--- src/rtl/mult_8_seq_pkg.sv ---
// Shared types and constants for the sequential 8x8 multiplier built on multi_4.
// The shift table gives each nibble-pair product its weight in the 16-bit result.
package mult_8_seq_pkg;

  typedef enum logic [1:0] {
    ST_IDLE = 2'd0,
    ST_MUL  = 2'd1,
    ST_DONE = 2'd2
  } state_t;

  localparam int         NIB_W     = 4;
  localparam int         OP_W      = 8;
  localparam int         P_W       = 16;
  localparam logic [1:0] LAST_STEP = 2'd3;

  // Step order: lo*lo, hi*lo, lo*hi, hi*hi.
  localparam logic [3:0] SHIFT_TAB [0:3] = '{4'd0, 4'd4, 4'd4, 4'd8};

  function automatic logic [3:0] step_shift(input logic [1:0] step);
    return SHIFT_TAB[step];
  endfunction

endpackage

--- src/rtl/multi_4.sv ---
// Combinational 4x4 unsigned multiplier, shared datapath used by mult_8_seq.
module multi_4
  import mult_8_seq_pkg::*;
(
  input  logic [NIB_W-1:0]   a,
  input  logic [NIB_W-1:0]   b,
  output logic [2*NIB_W-1:0] p
);

  logic [2*NIB_W-1:0] pp_row [NIB_W];

  // One shifted copy of a per set bit of b.
  generate
    for (genvar gi = 0; gi < NIB_W; gi++) begin : g_row
      assign pp_row[gi] = b[gi] ? ({{NIB_W{1'b0}}, a} << gi) : '0;
    end
  endgenerate

  assign p = pp_row[0] + pp_row[1] + pp_row[2] + pp_row[3];

endmodule

--- src/rtl/mult_8_seq.sv ---
// Sequential 8x8 unsigned multiplier: one multi_4 reused over four cycles with
// shift-accumulate, result registered in p with a one-cycle done pulse.
module mult_8_seq
  import mult_8_seq_pkg::*;
(
  input  logic            clk,
  input  logic            rst_n,
  input  logic            start,
  input  logic [OP_W-1:0] a,
  input  logic [OP_W-1:0] b,
  output logic            ready,
  output logic            busy,
  output logic            done,
  output logic [P_W-1:0]  p
);

  state_t                state_reg;
  logic [1:0]            step_reg;
  logic [P_W-1:0]        acc_reg;
  logic [OP_W-1:0]       a_reg;
  logic [OP_W-1:0]       b_reg;
  logic [P_W-1:0]        p_reg;
  logic                  ready_reg;
  logic                  busy_reg;
  logic                  done_reg;

  logic [NIB_W-1:0]      mul_a;
  logic [NIB_W-1:0]      mul_b;
  logic [2*NIB_W-1:0]    pp;
  logic [P_W-1:0]        acc_next;
  logic                  accept;

  multi_4 u_mul (
    .a (mul_a),
    .b (mul_b),
    .p (pp)
  );

  // step[0] picks the high nibble of a, step[1] the high nibble of b.
  always_comb begin
    mul_a = '0;
    mul_b = '0;
    if (state_reg == ST_MUL) begin
      mul_a = step_reg[0] ? a_reg[7:4] : a_reg[3:0];
      mul_b = step_reg[1] ? b_reg[7:4] : b_reg[3:0];
    end
  end

  assign acc_next = acc_reg + ({{(P_W-2*NIB_W){1'b0}}, pp} << step_shift(step_reg));
  assign accept   = start && ready_reg;

  always_ff @(posedge clk or negedge rst_n) begin
    if (!rst_n) begin
      state_reg <= ST_IDLE;
      step_reg  <= '0;
      acc_reg   <= '0;
      a_reg     <= '0;
      b_reg     <= '0;
      p_reg     <= '0;
      ready_reg <= 1'b1;
      busy_reg  <= 1'b0;
      done_reg  <= 1'b0;
    end else begin
      case (state_reg)
        ST_IDLE, ST_DONE: begin
          if (accept) begin
            a_reg     <= a;
            b_reg     <= b;
            acc_reg   <= '0;
            step_reg  <= '0;
            state_reg <= ST_MUL;
            ready_reg <= 1'b0;
            busy_reg  <= 1'b1;
            done_reg  <= 1'b0;
          end else begin
            state_reg <= ST_IDLE;
            ready_reg <= 1'b1;
            busy_reg  <= 1'b0;
            done_reg  <= 1'b0;
          end
        end
        ST_MUL: begin
          acc_reg <= acc_next;
          if (step_reg == LAST_STEP) begin
            p_reg     <= acc_next;
            state_reg <= ST_DONE;
            ready_reg <= 1'b1;
            busy_reg  <= 1'b0;
            done_reg  <= 1'b1;
          end else begin
            step_reg <= step_reg + 2'd1;
          end
        end
        default: begin
          state_reg <= ST_IDLE;
          ready_reg <= 1'b1;
          busy_reg  <= 1'b0;
          done_reg  <= 1'b0;
        end
      endcase
    end
  end

  assign ready = ready_reg;
  assign busy  = busy_reg;
  assign done  = done_reg;
  assign p     = p_reg;

endmodule

--- config.mk ---
export PLATFORM = ihp-sg13g2
export DESIGN_NAME = mult_8_seq
export DESIGN_NICKNAME = d
export VERILOG_FILES = /design/src/rtl/mult_8_seq_pkg.sv /design/src/rtl/multi_4.sv /design/src/rtl/mult_8_seq.sv
export SDC_FILE = /design/constraint.sdc
export NUM_CORES = 1
export LEC_CHECK = 0
export ABC_CLOCK_PERIOD_IN_PS = 3300
export BUFFER_PORTS_ARGS = -buffer_cell sg13g2_buf_2
export CORE_ASPECT_RATIO = 0.6
export CORE_UTILIZATION = 30
export DETAILED_ROUTE_END_ITERATION = 12
export PLACE_DENSITY = 0.48
export SYNTH_ARGS = -nofsm -noshare
export SYNTH_HDL_FRONTEND = slang
export SYNTH_SLANG_ARGS = --single-unit
--- constraint.sdc ---
create_clock -name clk -period 3.3 [get_ports clk]
set_input_delay 0.495 -clock clk [delete_from_list [all_inputs] [get_ports clk]]
set_output_delay 0.495 -clock clk [all_outputs]
set_load 0.01 [all_outputs]
--- ihp-sg13g2_excerpts/config.mk ---
# From ihp-sg13g2/config.mk (excerpt)
# A value set with ?= is a default, which the design's own settings replace.
export DONT_USE_CELLS += \
sg13g2_lgcp_1 \
sg13g2_sighold \
sg13g2_slgcp_1 \
sg13g2_dfrbp_2
export CORE_MARGIN ?= 17.5
export PLACE_DENSITY ?= 0.65
export MIN_ROUTING_LAYER    ?= Metal2
export MAX_ROUTING_LAYER    ?= Metal5
--- ihp-sg13g2_excerpts/tech.lef ---
# From ihp-sg13g2/lef/sg13g2_tech.lef (excerpt)
LAYER Metal2
  TYPE ROUTING ;
  DIRECTION VERTICAL ;
  PITCH 0.48 ;
  WIDTH 0.20 ;
END Metal2
LAYER Metal3
  TYPE ROUTING ;
  DIRECTION HORIZONTAL ;
  PITCH 0.42 ;
  WIDTH 0.20 ;
END Metal3
LAYER Metal4
  TYPE ROUTING ;
  DIRECTION VERTICAL ;
  PITCH 0.48 ;
  WIDTH 0.20 ;
END Metal4
LAYER Metal5
  TYPE ROUTING ;
  DIRECTION HORIZONTAL ;
  PITCH 0.42 ;
  WIDTH 0.20 ;
END Metal5
# From ihp-sg13g2/lef/sg13g2_stdcell.lef (excerpt)
SITE CoreSite
  CLASS CORE ;
  SIZE 0.48 BY 3.78 ;
END CoreSite
--- ihp-sg13g2_excerpts/setRC.tcl ---
# From ihp-sg13g2/setRC.tcl (excerpt)
# kohm/um and pF/um, for estimates until the routed wires are extracted.
set_layer_rc -layer Metal2 -resistance 2.53519E-03 -capacitance 1.69121E-04
set_layer_rc -layer Metal3 -resistance 1.54329E-03 -capacitance 1.82832E-04
set_layer_rc -layer Metal4 -resistance 6.31424E-04 -capacitance 1.66454E-04
set_layer_rc -layer Metal5 -resistance 6.84051E-04 -capacitance 8.57431E-05
set_wire_rc -signal -resistance 2.07259E-03 -capacitance 1.73072E-04
set_wire_rc -clock -resistance 2.48603E-03 -capacitance 1.44812E-04
--- ihp-sg13g2_excerpts/cells.lib ---
/* Excerpt of the cell library that the flow read, with its values unchanged. Cells: for some kinds
   of gate, the type with the most total area after synthesis (run 1). It also covers part of the
   worst setup path after layout (run 1). Some of that path's arcs have their delay table, with only
   the index points near the path's slews and loads. Where several tables fit an arc's edges, the
   slowest sets its delay; tables that set no delay on this path are left out. Further tables are
   examples, with their first few index points only. Other cells, attributes and tables are omitted.
   */
/* ihp-sg13g2/lib/sg13g2_stdcell_typ_1p20V_25C.lib */
library (sg13g2_stdcell_typ_1p20V_25C) {
  delay_model : table_lookup;
  capacitive_load_unit (1,pf);
  leakage_power_unit : "1pW";
  time_unit : "1ns";
  voltage_unit : "1V";
  nom_temperature : 25;
  nom_voltage : 1.2;
  operating_conditions (sg13g2_stdcell_typ_1p20V_25C) {
    process : 1;
    temperature : 25;
    voltage : 1.2;
  }
  power_lut_template (POWER_7x7ds1) {
    variable_1 : input_transition_time;
    variable_2 : total_output_net_capacitance;
  }
  lu_table_template (TIMING_DELAY_7x7ds1) {
    variable_1 : input_net_transition;
    variable_2 : total_output_net_capacitance;
  }
  power_lut_template (passive_POWER_7x1ds1) {
    variable_1 : input_transition_time;
  }
  cell (sg13g2_a221oi_1) {
    area : 14.5152;
    pin (Y) {
      direction : "output";
      function : "!((A1*A2)+(B1*B2)+C1)";
      max_capacitance : 0.3;
      timing () {
        related_pin : "B1";
        timing_sense : negative_unate;
        timing_type : combinational;
        when : "(A1 * !A2 * B2 * !C1)";
        cell_rise (TIMING_DELAY_7x7ds1) {
          index_1 ("0.0186, 0.0966");
          index_2 ("0.001, 0.0234");
          values ( \
            "0.0954356, 0.296232", \
            "0.122105, 0.32595" \
          );
        }
      }
    }
    pin (A1) {
      direction : "input";
      capacitance : 0.00296655;
    }
    pin (A2) {
      direction : "input";
      capacitance : 0.00300247;
    }
    pin (B1) {
      direction : "input";
      capacitance : 0.00292453;
    }
    pin (B2) {
      direction : "input";
      capacitance : 0.00302059;
    }
    pin (C1) {
      direction : "input";
      capacitance : 0.0028559;
    }
  }
  cell (sg13g2_and3_1) {
    area : 12.7008;
    pin (X) {
      direction : "output";
      function : "(A*B*C)";
      max_capacitance : 0.3;
      timing () {
        related_pin : "C";
        timing_sense : positive_unate;
        timing_type : combinational;
        cell_rise (TIMING_DELAY_7x7ds1) {
          index_1 ("0.0186, 0.0966, 0.174, 0.3294");
          index_2 ("0.001, 0.0234, 0.039");
          values ( \
            "0.102966, 0.178324, 0.22243", \
            "0.132, 0.208011, 0.252019", \
            "0.152779, 0.230248, 0.274508", \
            "0.18448, 0.264937, 0.309197" \
          );
        }
      }
    }
    pin (A) {
      direction : "input";
      capacitance : 0.00253572;
    }
    pin (B) {
      direction : "input";
      capacitance : 0.00251441;
    }
    pin (C) {
      direction : "input";
      capacitance : 0.00252248;
    }
  }
  cell (sg13g2_buf_1) {
    area : 7.2576;
    pin (X) {
      direction : "output";
      function : "A";
      max_capacitance : 0.3;
      timing () {
        related_pin : "A";
        timing_sense : positive_unate;
        timing_type : combinational;
        cell_rise (TIMING_DELAY_7x7ds1) {
          index_1 ("0.0186, 0.0966, 0.174");
          index_2 ("0.001, 0.0234");
          values ( \
            "0.0497009, 0.115315", \
            "0.0829743, 0.149228", \
            "0.103788, 0.170779" \
          );
        }
      }
    }
    pin (A) {
      direction : "input";
      capacitance : 0.00226339;
    }
  }
  cell (sg13g2_dfrbpq_1) {
    area : 48.9888;
    cell_leakage_power : 510.516;
    pin (Q) {
      direction : "output";
      function : "IQ";
      max_capacitance : 0.3;
    }
    pin (CLK) {
      direction : "input";
      capacitance : 0.00276968;
      internal_power () {
        rise_power (passive_POWER_7x1ds1) {
          index_1 ("0.0186, 0.0966, 0.174");
          values ( \
            "0.0110468, 0.0106605, 0.0106869" \
          );
        }
      }
    }
    pin (D) {
      direction : "input";
      capacitance : 0.00141962;
    }
    pin (RESET_B) {
      direction : "input";
      capacitance : 0.00508666;
    }
    ff (IQ,IQN) {
      clear : "RESET_B'";
      clocked_on : "CLK";
      next_state : "D";
    }
  }
  cell (sg13g2_mux2_1) {
    area : 18.144;
    cell_leakage_power : 246.339;
    pin (X) {
      direction : "output";
      function : "(!S*A0)+(S*A1)";
      max_capacitance : 0.3;
      internal_power () {
        related_pin : "S";
        rise_power (POWER_7x7ds1) {
          index_1 ("0.0186, 0.0966, 0.174");
          index_2 ("0.001, 0.0234");
          values ( \
            "0.00907677, 0.00945737", \
            "0.00898543, 0.00934673", \
            "0.00895423, 0.00924473" \
          );
        }
      }
    }
    pin (A0) {
      direction : "input";
      capacitance : 0.00278055;
    }
    pin (A1) {
      direction : "input";
      capacitance : 0.00288461;
    }
    pin (S) {
      direction : "input";
      capacitance : 0.00505031;
    }
  }
  cell (sg13g2_mux2_2) {
    area : 19.9584;
    pin (X) {
      direction : "output";
      function : "(!S*A0)+(S*A1)";
      max_capacitance : 0.6;
      timing () {
        related_pin : "S";
        timing_sense : negative_unate;
        timing_type : combinational;
        when : "(A0 * !A1)";
        cell_fall (TIMING_DELAY_7x7ds1) {
          index_1 ("0.0186, 0.0966, 0.174");
          index_2 ("0.001, 0.0468");
          values ( \
            "0.15996, 0.238554", \
            "0.193317, 0.272163", \
            "0.214624, 0.293276" \
          );
        }
      }
    }
    pin (A0) {
      direction : "input";
      capacitance : 0.00277208;
    }
    pin (A1) {
      direction : "input";
      capacitance : 0.00287527;
    }
    pin (S) {
      direction : "input";
      capacitance : 0.00504218;
    }
  }
  cell (sg13g2_nand2_1) {
    area : 7.2576;
    cell_leakage_power : 81.2456;
    pin (Y) {
      direction : "output";
      function : "!(A*B)";
      max_capacitance : 0.3;
    }
    pin (A) {
      direction : "input";
      capacitance : 0.00288593;
    }
    pin (B) {
      direction : "input";
      capacitance : 0.00297812;
    }
  }
  cell (sg13g2_nand4_1) {
    area : 10.8864;
    pin (Y) {
      direction : "output";
      function : "!(A*B*C*D)";
      max_capacitance : 0.3;
      timing () {
        related_pin : "C";
        timing_sense : negative_unate;
        timing_type : combinational;
        cell_fall (TIMING_DELAY_7x7ds1) {
          index_1 ("0.0966, 0.174");
          index_2 ("0.001, 0.0234");
          values ( \
            "0.10484, 0.287102", \
            "0.122763, 0.31317" \
          );
        }
      }
    }
    pin (A) {
      direction : "input";
      capacitance : 0.00287103;
    }
    pin (B) {
      direction : "input";
      capacitance : 0.00301034;
    }
    pin (C) {
      direction : "input";
      capacitance : 0.00302907;
    }
    pin (D) {
      direction : "input";
      capacitance : 0.00299934;
    }
  }
  cell (sg13g2_nor4_2) {
    area : 21.7728;
    pin (Y) {
      direction : "output";
      function : "!(A+B+C+D)";
      max_capacitance : 0.6;
      timing () {
        related_pin : "D";
        timing_sense : negative_unate;
        timing_type : combinational;
        cell_fall (TIMING_DELAY_7x7ds1) {
          index_1 ("0.0966, 0.174, 0.3294");
          index_2 ("0.001, 0.0468");
          values ( \
            "0.047281, 0.122949", \
            "0.0596324, 0.158041", \
            "0.0744208, 0.210536" \
          );
        }
      }
    }
    pin (A) {
      direction : "input";
      capacitance : 0.00575888;
    }
    pin (B) {
      direction : "input";
      capacitance : 0.00571716;
    }
    pin (C) {
      direction : "input";
      capacitance : 0.00567206;
    }
    pin (D) {
      direction : "input";
      capacitance : 0.00553397;
    }
  }
  cell (sg13g2_o21ai_1) {
    area : 9.072;
    cell_leakage_power : 126.64;
    pin (Y) {
      direction : "output";
      function : "!((A1+A2)*B1)";
      max_capacitance : 0.3;
    }
    pin (A1) {
      direction : "input";
      capacitance : 0.00337155;
    }
    pin (A2) {
      direction : "input";
      capacitance : 0.0033406;
    }
    pin (B1) {
      direction : "input";
      capacitance : 0.00320963;
    }
  }
  cell (sg13g2_or3_1) {
    area : 12.7008;
    pin (X) {
      direction : "output";
      function : "(A+B+C)";
      max_capacitance : 0.3;
      timing () {
        related_pin : "C";
        timing_sense : positive_unate;
        timing_type : combinational;
        cell_fall (TIMING_DELAY_7x7ds1) {
          index_1 ("0.0186, 0.0966");
          index_2 ("0.001, 0.0234, 0.039");
          values ( \
            "0.11264, 0.18736, 0.225768", \
            "0.141305, 0.216676, 0.254781" \
          );
        }
      }
    }
    pin (A) {
      direction : "input";
      capacitance : 0.00259423;
    }
    pin (B) {
      direction : "input";
      capacitance : 0.00252763;
    }
    pin (C) {
      direction : "input";
      capacitance : 0.00240308;
    }
  }
}
### The excerpt's cells in the synthesized netlist (run 1)

Cells by type:

| cell | count | area (um^2) |
|---|---|---|
| dfrbpq_1 | 53 | 2596.4 |
| mux2_1 | 38 | 689.5 |
| o21ai_1 | 49 | 444.5 |
| nand2_1 | 60 | 435.5 |
| a221oi_1 | 15 | 217.7 |
| and3_1 | 15 | 190.5 |
| buf_1 | 19 | 137.9 |
| nand4_1 | 10 | 108.9 |
| nor4_2 | 5 | 108.9 |
| or3_1 | 4 | 50.8 |
| mux2_2 | 1 | 20.0 |
| types not in the excerpt (26) | 263 | 2670.4 |
| total | 532 | 7670.9 |

### Worst setup path after layout (run 1), arc by arc

With extracted wires. A load is pins plus wire; the timer also models wire resistance, so a delay can differ from the table's value at that load.

| start of the path | value |
|---|---|
| path type | flip-flop to flip-flop |
| clock arrival at the launching flip-flop | 0.1761 ns |

Arc by arc:

| cell | timing arc | transitions | wire delay to the input (ns) | input transition (ns) | fanout | load (pF) | cell delay (ns) | output arrival (ns) |
|---|---|---|---|---|---|---|---|---|
| dfrbpq_2 | CLK to Q | rise to rise | 0.0000 | 0.0308 | 7 | 0.0346 | 0.2255 | 0.4016 |
| mux2_2 | S to X | rise to fall | 0.0005 | 0.0807 | 3 | 0.0198 | 0.2186 | 0.6208 |
| buf_1 | A to X | fall to fall | 0.0004 | 0.0604 | 6 | 0.0273 | 0.1348 | 0.7559 |
| a221oi_1 | B1 to Y | fall to rise | 0.0001 | 0.0905 | 1 | 0.0070 | 0.1742 | 0.9302 |
| a221oi_1 | A2 to Y | rise to fall | 0.0001 | 0.1527 | 1 | 0.0030 | 0.1156 | 1.0460 |
| buf_2 | A to X | fall to fall | 0.0000 | 0.0802 | 2 | 0.0143 | 0.1078 | 1.1537 |
| or3_1 | C to X | fall to fall | 0.0003 | 0.0355 | 3 | 0.0137 | 0.1610 | 1.3151 |
| a22oi_1 | A1 to Y | fall to rise | 0.0001 | 0.0658 | 2 | 0.0089 | 0.1187 | 1.4339 |
| and3_1 | C to X | rise to rise | 0.0001 | 0.1153 | 2 | 0.0106 | 0.1696 | 1.6036 |
| buf_1 | A to X | rise to rise | 0.0001 | 0.0605 | 1 | 0.0036 | 0.0753 | 1.6790 |
| a221oi_1 | B1 to Y | rise to fall | 0.0000 | 0.0261 | 1 | 0.0042 | 0.0623 | 1.7414 |
| a21o_1 | B1 to X | fall to fall | 0.0000 | 0.0786 | 1 | 0.0062 | 0.1300 | 1.8714 |
| [2 not listed] | -- | -- | -- | -- | -- | -- | -- | -- |
| o21ai_1 | A1 to Y | rise to fall | 0.0004 | 0.0500 | 1 | 0.0044 | 0.0721 | 2.1714 |
| buf_2 | A to X | fall to fall | 0.0000 | 0.0476 | 5 | 0.0284 | 0.1112 | 2.2827 |
| o21ai_1 | A1 to Y | fall to rise | 0.0005 | 0.0557 | 2 | 0.0100 | 0.1442 | 2.4275 |
| nand4_1 | C to Y | rise to fall | 0.0001 | 0.1309 | 1 | 0.0048 | 0.1440 | 2.5716 |
| buf_4 | A to X | fall to fall | 0.0000 | 0.0972 | 5 | 0.0234 | 0.1157 | 2.6873 |
| a221oi_1 | B1 to Y | fall to rise | 0.0001 | 0.0338 | 1 | 0.0098 | 0.1795 | 2.8670 |
| nor4_2 | D to Y | rise to fall | 0.0002 | 0.1848 | 2 | 0.0102 | 0.0809 | 2.9480 |
| buf_2 | A to X | fall to fall | 0.0001 | 0.0577 | 4 | 0.0178 | 0.1019 | 3.0500 |
| xor2_1 | A to X | fall to rise | 0.0001 | 0.0398 | 2 | 0.0130 | 0.1374 | 3.1875 |
| buf_1 | A to X | rise to rise | 0.0002 | 0.1310 | 2 | 0.0091 | 0.1163 | 3.3040 |
| o21ai_1 | A2 to Y | rise to fall | 0.0001 | 0.0487 | 1 | 0.0040 | 0.0615 | 3.3656 |
| mux2_1 | A1 to X | fall to fall | 0.0000 | 0.0587 | 1 | 0.0024 | 0.1181 | 3.4837 |

| at the end point | value |
|---|---|
| data arrival time | 3.4837 ns |
| data required time | 3.3654 ns |
| slack | -0.1183 ns |

==> results of run 1 <==
-- area by class of cell --
type	instances	area share, %
Clock buffer	9	2.285
Inverter	27	1.582
Timing Repair Buffer	216	18.81
Multi-Input combinational cell	416	49.16
Clock inverter	3	0.1758
Sequential cell	53	27.99
-- kinds of logic after synthesis --
kind of cell	Yosys count	synth area share, %
AND/OR/NAND/NOR	237	28.88
AO/OA/AOI/OAI	108	14.66
buffers and inverters	63	7.309
flip-flops	53	33.85
multiplexers	39	9.248
XOR/XNOR	32	6.055
-- metal layers --
layer	GRT usage [%]	routed length, um	up-vias
Metal1	-	-	2291
Metal2	13.77	9016	2009
Metal3	12.48	9683	80
Metal4	0	302	0
Metal5	0	0	-
-- cell usage after synthesis --
master and instances:
nor2b_1 4, buf_16 1, nand4_1 10, buf_1 19
a21oi_1 22, a21o_1 11, a221oi_1 15, o21ai_1 49
a21oi_2 1, or2_1 8, and3_2 2, nand2_1 60
nor4_2 5, or3_1 4, and3_1 15, a22oi_1 10
and4_1 5, buf_4 5, buf_2 7, xnor2_1 25
nor4_1 4, nand3_1 27, mux2_1 38, buf_8 4
inv_1 27, and2_1 15, nor2b_2 3, xor2_1 7
nand2_2 1, nand2b_1 15, nor3_1 13, nor2_1 38
nor3_2 1, or4_1 3, dfrbpq_1 53, mux2_2 1
nand3b_1 4
-- worst paths after layout --
path                        startpoint          end  cells past startpoint
setup / recovery           step_reg[1]  acc_reg[14]                     25
hold / removal                    p[2]         p[2]                      2
setup reg to reg           step_reg[1]  acc_reg[14]                     25
hold reg to reg                   p[2]         p[2]                      2
max in group asynchronous        rst_n     a_reg[4]                      3
min in group asynchronous        rst_n         p[9]                      1
-- stage by stage --
| step | instance area [sq um] | utilization [%] |
|---|---|---|
| global route | 9290 | 37.30 |
| CTS | 9087 | 36.48 |
| detailed placement | 8689 | 34.88 |
| global placement | 8689 | 34.88 |
| finish | 9290 | 37.30 |
| floorplan | 7671 | - |
-- what timing repair did --
action,4_1_cts,5_1_grt
setup buffers,17,20
pin swaps,25,42
resized for setup,13,14
setup endpoints to repair,6,8
-- worst max-delay path, delay by kind of cell, from the launching register on --
kind,cells,cell delay (ns)
buffers and inverters,8,0.90
AO/OA/AOI/OAI,10,1.15
XOR/XNOR,1,0.14
multiplexers,2,0.34
flip-flops,1,0.23
AND/OR/NAND/NOR,4,0.55
==> results_dict.tcl, run 1 <==
set metrics [dict create \
    die_y_um 158.9 \
    die_w_um 241.4 \
    r2r_slack_ns -0.12 \
    clk_path_buf_depth 2 \
    slew_viol_final 0 \
    arrival_ns 3.48 \
    post-route-period-util_pct 103.6 \
    hpwl_um 14940 \
    rsz0062_at_grt "yes" \
    grt_max_degree 9 \
    cts_hold_buf 0 \
    hold_class "reg2reg" \
    finalHoldViolCount 0 \
    path_clk_slew_ns 0.03 \
    first_global_vias 4546 \
    setup_viol 4 \
    critPathKind "reg2reg" \
    multi_input_area_sq_um 4567 \
    vias_per_cell 6.050 \
    crit_path_start_kind "flop" \
    status "finished, violations left" \
    synth-seq-cells 53 \
    synth_top_area_share_pct 33.85 \
    synthesis.instances 532 \
    drv_fanout 0 \
    final.setup.worst_slack_ns -0.1183 \
    synth_cell_types 37 \
    dr_total_vias 4380 \
    violations "negative setup slack" \
    dr.pass1.iters 4 \
    drive_gt1_share_pct 13.95 \
    cts_tree "built" \
    diodes 0 \
    gr-total-overflow 0 \
    initial_core_util_pct 30.80 \
    fin_nets 742 \
    syn_area_sq_um 7671 \
    tritoncts_num_sinks 53 \
    portBuffers 37 \
    ys_seq_area_share_pct 33.85 \
    synth-warning-count 1 \
    ios 38 \
    clockRootBuffer "buf_8" \
    place.gp.congestion 0.4530 \
    fin_skew_ns 0.006545 \
    die_area_sq_um 38360 \
    grt_antenna_before_repair 0 \
    period_needed_ns 3.418 \
    drv_cap 0 \
    routed_wl_um 19000 \
    grt_use_total_pct 6.554 \
    crit_fanout 7 \
    crit_slowest_cell "dfrbpq_2" \
    area_growth_pct 21.10 \
    fillers 1632 \
    fmax_mhz 292.5 \
    clkLatencyLatePin_ns 0.18 \
    regArea_sq_um 2600 \
    stdcell_count 724 \
    cts-htree-levels 3 \
    drt_iter0_drc 250 \
    slowest_delay_ns 0.23 \
    worstSetupEndpointType "flop" \
    coreArea_sq_um 24910 \
    slew-limit-headroom_pct 85.32 \
    worst_pin_slew_ns 0.3680 \
    layout_commonest_cell "buf_1" \
    grt_pass1_wl_um 29460 \
    required_ns 3.37 \
    cpMostUsedCell "a221oi_1" \
    cts_buffers 9 \
    place_inst 675 \
    final_cell_mix "buf_1 (153), nand2_1 (60), buf_2 (56), dfrbpq_1 (51), o21ai_1 (49)" \
    synthTopCellsByArea "dfrbpq_1 (34%), mux2_1 (9.0%), o21ai_1 (5.8%), nand2_1 (5.7%), xnor2_1 (4.7%)" \
    synth_area_leader_cell "dfrbpq_1" \
    holdWs_ns 0.2809 \
    pre_cts_slack_ns -0.1759 \
    syn-mean-instance-area_sq_um 14.42 \
    wire_per_inst_um 26.25 \
    finalSetupTns_ns -0.3288 \
    route.detailed.drc 0 \
    ant_nets 0 \
    syn_nets 551 \
    rows 32 \
    nWellTaps 0 \
]
Power of run 1 is left out: the tool's default activity adds up to more than one toggle a clock period on the data nets, which glitch-free logic cannot reach.
==> run 2: changes to the inputs <==
--- a/config.mk
+++ b/config.mk
@@ -5,12 +5,13 @@
 export SDC_FILE = /design/constraint.sdc
 export NUM_CORES = 1
 export LEC_CHECK = 0
-export ABC_CLOCK_PERIOD_IN_PS = 3300
-export BUFFER_PORTS_ARGS = -buffer_cell sg13g2_buf_2
+export ABC_CLOCK_PERIOD_IN_PS = 3200
 export CORE_ASPECT_RATIO = 0.6
 export CORE_UTILIZATION = 30
 export DETAILED_ROUTE_END_ITERATION = 12
-export PLACE_DENSITY = 0.48
+export DONT_BUFFER_PORTS = 1
+export GPL_TIMING_DRIVEN = 0
+export PLACE_DENSITY = 0.45
 export SYNTH_ARGS = -nofsm -noshare
 export SYNTH_HDL_FRONTEND = slang
 export SYNTH_SLANG_ARGS = --single-unit
==> constraint.sdc (replaced) <==
create_clock -name clk -period 3.2 [get_ports clk]
set_input_delay 0.48 -clock clk [delete_from_list [all_inputs] [get_ports clk]]
set_output_delay 0.48 -clock clk [all_outputs]
set_load 0.01 [all_outputs]
==> run 2 against run 1 <==
Compared with the run above: the flow still finishes with violations (negative setup slack); sequential cell count is the same; register-to-register slack got worse by 0.47 ns; non-clock buffer count fell by 52; design area shrank 0.25%; critical path type unchanged; highest routed layer is now Metal5.
==> results_dict.tcl, run 2 (synthesized netlist as in run 1, its figures left out) <==
set metrics [dict create \
    finalHoldViolCount 0 \
    reg2reg_to "p[15]" \
    drive_gt1_share_pct 14.05 \
    hold_start "ready" \
    worst_pin_slew_ns 0.3787 \
    routed_wl_um 20290 \
    path_clk_slew_ns 0.03 \
    grt_pass1_wl_um 30740 \
    rsz0062_at_grt "yes" \
    place.gp.congestion 0.4601 \
    vias_per_cell 6.447 \
    die_y_um 158.9 \
    initial_core_util_pct 30.80 \
    dr.pass1.iters 4 \
    area_growth_pct 20.79 \
    drv_cap 0 \
    crit_buf_inv 13 \
    whs_path_depth 2 \
    arrival_ns 3.84 \
    fillers 1617 \
    critPathKind "reg2reg" \
    fin_skew_ns 0.006191 \
    grt_use_total_pct 7.010 \
    cts_tree "built" \
    final.setup.worst_slack_ns -0.5835 \
    multi_input_area_sq_um 4634 \
    r2r_slack_ns -0.58 \
    regArea_sq_um 2602 \
    fmax_mhz 264.3 \
    hpwl_um 14700 \
    holdWs_ns 0.3013 \
    dr_total_vias 4358 \
    cts-htree-levels 3 \
    tritoncts_num_sinks 53 \
    reg2regPathDepth 29 \
    fin_nets 690 \
    reg2reg_from "busy" \
    clockRootBuffer "buf_8" \
    worstSetupEndpointType "flop" \
    nWellTaps 0 \
    cts_buffers 9 \
    ant_nets 0 \
    slew-limit-headroom_pct 84.89 \
    hold_path_end "ready" \
    drt_iter0_drc 276 \
    crit_slowest_cell "nand4_1" \
    post-route-period-util_pct 118.2 \
    clkLatencyLatePin_ns 0.18 \
    violations "negative setup slack" \
    die_w_um 241.4 \
    layout_commonest_cell "buf_1" \
    setup_viol 13 \
    crit_fanout 8 \
    first_global_vias 4474 \
    status "finished, violations left" \
    required_ns 3.26 \
    period_needed_ns 3.784 \
    die_area_sq_um 38360 \
    final_cell_mix "buf_1 (126), nand2_1 (59), dfrbpq_1 (50), o21ai_1 (49), mux2_1 (34)" \
    rows 32 \
    grt_antenna_before_repair 0 \
    grt_max_degree 54 \
    path_delay_family "buffers and inverters" \
    clk_path_buf_depth 2 \
    gr-total-overflow 0 \
    coreArea_sq_um 24910 \
    drv_fanout 0 \
    slew_viol_final 0 \
    crit_path_start_kind "flop" \
    portBuffers 0 \
    hold_class "reg2reg" \
    ios 38 \
    slowest_delay_ns 0.23 \
    diodes 0 \
    cpMostUsedCell "buf_2" \
    route.detailed.drc 0 \
    wire_per_inst_um 30.01 \
]
run 2: changes by cell type in the layout (fill, tap and decap cells not counted), moves of 5 or more:
| cell | before | now |
|---|---|---|
| nor2_1 | 37 | 32 |
| nor2_2 | 1 | 6 |
| buf_2 | 56 | 21 |
| buf_8 | 12 | 19 |
| buf_1 | 153 | 126 |
| buf_16 | 0 | 5 |
run 2: final cells by class:
| cell class | instances | area share [%] |
|---|---|---|
| repair buffers | 137 | 13.92 |
| plain buffers | 27 | 3.622 |
| flip-flops and latches | 53 | 28.08 |
| clock inverters | 3 | 0.1762 |
| clock buffers | 13 | 2.604 |
| inverters | 27 | 1.586 |
| multi-input cells | 416 | 50.01 |
run 2: through the flow:
stage	setup WS, ns	instance area, sq um	cells	TNS [ns]	util, %
2_1_floorplan	0.005893	7709	532	0	-
3_3_place_gp	-0.6741	7709	532	-4.965	30.95
3_5_place_dp	-1.158	7855	552	-13.21	31.53
4_1_cts	-0.4187	9108	669	-3.190	36.57
5_1_grt	-0.8494	9266	676	-7.817	37.20
6_report	-0.5835	9266	676	-4.166	37.20
run 2: per-layer routing:
layer | share of wire, % | vias to the layer above | track usage (%) | wire length [um]
Metal2 | 46 | 2047 | 14.87 | 9333
Metal5 | 0.62 | - | 0.1537 | 125
Metal4 | 3.2 | 4 | 0.3168 | 648
Metal1 | - | 2190 | - | -
Metal3 | 50 | 117 | 12.83 | 10180
run 2: worst min-delay path, stage by stage, from the launching register on:
cell,delay [ns]
dfrbpq_1,0.18
nand3_1,0.04
nand2_1,0.05
run 2: worst max-delay path by stage:
stage           startpoint           to  cells after the start
5_1_grt        step_reg[0]        p[15]                     28
3_3_place_gp          busy  acc_reg[15]                     19
2_1_floorplan  step_reg[0]  acc_reg[15]                     22
4_1_cts        step_reg[0]  acc_reg[15]                     24
3_5_place_dp          busy  acc_reg[15]                     23
6_report              busy        p[15]                     29
run 2: repair_timing:
item / CTS / global route
resized for setup: 44 / 27
endpoints found under the hold margin: 0 / 0
pin swaps: 56 / 36
endpoints found under the setup margin: 20 / 18
setup buffers: 109 / 25
hold buffers: 0 / 0
Power of run 2 is left out for the same reason.
==> run 3: changes to the inputs <==
--- a/config.mk
+++ b/config.mk
@@ -12,6 +12,7 @@
 export DONT_BUFFER_PORTS = 1
 export GPL_TIMING_DRIVEN = 0
 export PLACE_DENSITY = 0.45
+export SETUP_SLACK_MARGIN = 0.5
 export SYNTH_ARGS = -nofsm -noshare
 export SYNTH_HDL_FRONTEND = slang
 export SYNTH_SLANG_ARGS = --single-unit
==> run 3 against run 2 <==
Compared with the run above: the run still ends with negative setup slack unresolved; sequential cell count stayed put; routed wire length down 2.5%; utilization up 1.8 points; count of clock-buffer cells in the layout unchanged; clock skew rose by 0.0041 ns; first-iteration DRC count shrank 18%; sequential share of layout area down 1.3 points.
==> results_dict.tcl, run 3 (synthesized netlist as in run 1, its figures left out) <==
set metrics [dict create \
    fin_skew_ns 0.01028 \
    place.gp.congestion 0.4591 \
    die_y_um 158.9 \
    violations "negative setup slack" \
    gr-total-overflow 0 \
    route.detailed.drc 0 \
    dr_total_vias 4436 \
    slew-limit-headroom_pct 87.38 \
    hold_start "ready" \
    critPathKind "reg2reg" \
    path_delay_family "buffers and inverters" \
    stdcell_count 724 \
    crit_path_start_kind "flop" \
    regArea_sq_um 2602 \
    tritoncts_num_sinks 53 \
    dr.pass1.iters 4 \
    first_global_vias 4653 \
    hold_class "reg2reg" \
    multi_input_area_sq_um 4648 \
    fmax_mhz 262.2 \
    drv_cap 0 \
    ant_nets 0 \
    fin_nets 738 \
    routed_wl_um 19790 \
    whs_path_depth 2 \
    worst_pin_slew_ns 0.3165 \
    crit_slowest_cell "nand4_1" \
    vias_per_cell 6.127 \
    die_area_sq_um 38360 \
    r2r_slack_ns -0.61 \
    rsz0062_at_grt "yes" \
    portBuffers 0 \
    initial_core_util_pct 30.80 \
    cts_hold_buf 0 \
    diodes 0 \
    cts-htree-levels 3 \
    place_inst 553 \
    slew_viol_final 0 \
    reg2regPathDepth 32 \
    clockRootBuffer "buf_8" \
    cts_tree "built" \
    status "finished, violations left" \
    reg2reg_from "step_reg[0]" \
    drt_iter0_drc 225 \
    nWellTaps 0 \
    setup_viol 20 \
    period_needed_ns 3.814 \
    clkLatencyLatePin_ns 0.19 \
    layout_commonest_cell "buf_1" \
    worstSetupEndpointType "flop" \
    drv_fanout 0 \
    hold_path_end "ready" \
    pre_cts_slack_ns -1.119 \
    wire_per_inst_um 27.33 \
    slowest_delay_ns 0.20 \
    drive_gt1_share_pct 15.75 \
    finalHoldViolCount 0 \
    cpMostUsedCell "buf_1" \
    path_clk_slew_ns 0.04 \
    area_growth_pct 26.73 \
    crit_buf_inv 17 \
    required_ns 3.27 \
    arrival_ns 3.89 \
    die_w_um 241.4 \
    post-route-period-util_pct 119.2 \
    final_core_util_pct 39.03 \
    grt_pass1_wl_um 30520 \
    final_cell_mix "buf_1 (156), nand2_1 (55), dfrbpq_1 (50), o21ai_1 (49), mux2_1 (35)" \
    hpwl_um 13770 \
    cts_buffers 9 \
    grt_use_total_pct 6.832 \
    grt_max_degree 54 \
    reg2reg_to "acc_reg[12]" \
    coreArea_sq_um 24910 \
    ios 38 \
    rows 32 \
    clk_path_buf_depth 2 \
    fillers 1600 \
    grt_antenna_before_repair 0 \
    crit_fanout 8 \
    final.setup.worst_slack_ns -0.6143 \
]
run 3: cell type report:
| cell class | count | share of cell area [%] |
|---|---|---|
| multi-input combinational | 416 | 47.82 |
| sequential | 53 | 26.76 |
| timing repair buffer | 176 | 16.13 |
| buffer | 36 | 5.133 |
| clock buffer | 13 | 2.482 |
| inverter | 27 | 1.512 |
| clock inverter | 3 | 0.1680 |
run 3: worst reg2reg max path, delay by kind of cell, from the launching register on:
kind / cells / stage delay [ns]
compound gates: 7 / 0.87
flops: 1 / 0.19
mux: 3 / 0.50
simple gates: 4 / 0.48
buf+inv: 17 / 1.50
xor+xnor: 1 / 0.16
run 3: per-stage QoR:
| step | hold WS [ns] | cell area, sq um | TNS, ns |
|---|---|---|---|
| after floorplan | 0.2702 | 7709 | 0 |
| after global placement | 0.2878 | 7709 | -5.193 |
| after detailed placement | 0.2911 | 7862 | -12.25 |
| after CTS | 0.2995 | 9266 | -3.888 |
| after global routing | 0.3159 | 9722 | -13.83 |
| final | 0.2988 | 9722 | -8.712 |
run 3: routing by layer:
layer,GRT usage [%],wire length (um)
Metal3,12.89,10170
Metal2,14.16,8874
Metal4,0.3508,710
Metal5,0,32
run 3: worst max path at each step:
stage	from	endpoint	slack [ns]	cells past startpoint
final	step_reg[0]	acc_reg[12]	-0.61	32
after global routing	step_reg[1]	acc_reg[15]	-0.87	30
after CTS	step_reg[0]	acc_reg[15]	-0.33	28
after detailed placement	busy	p[13]	-1.12	23
after global placement	busy	p[13]	-0.71	19
after floorplan	step_reg[0]	acc_reg[15]	0.01	22
run 3: timing repair:
item                                    in CTS  in global routing
gates resized for setup                     50                 33
endpoints found under the setup margin      24                 22
setup buffers                              112                 43
pin swaps                                   53                 57
cloned                                       0                  0
Power of run 3 is left out for the same reason.
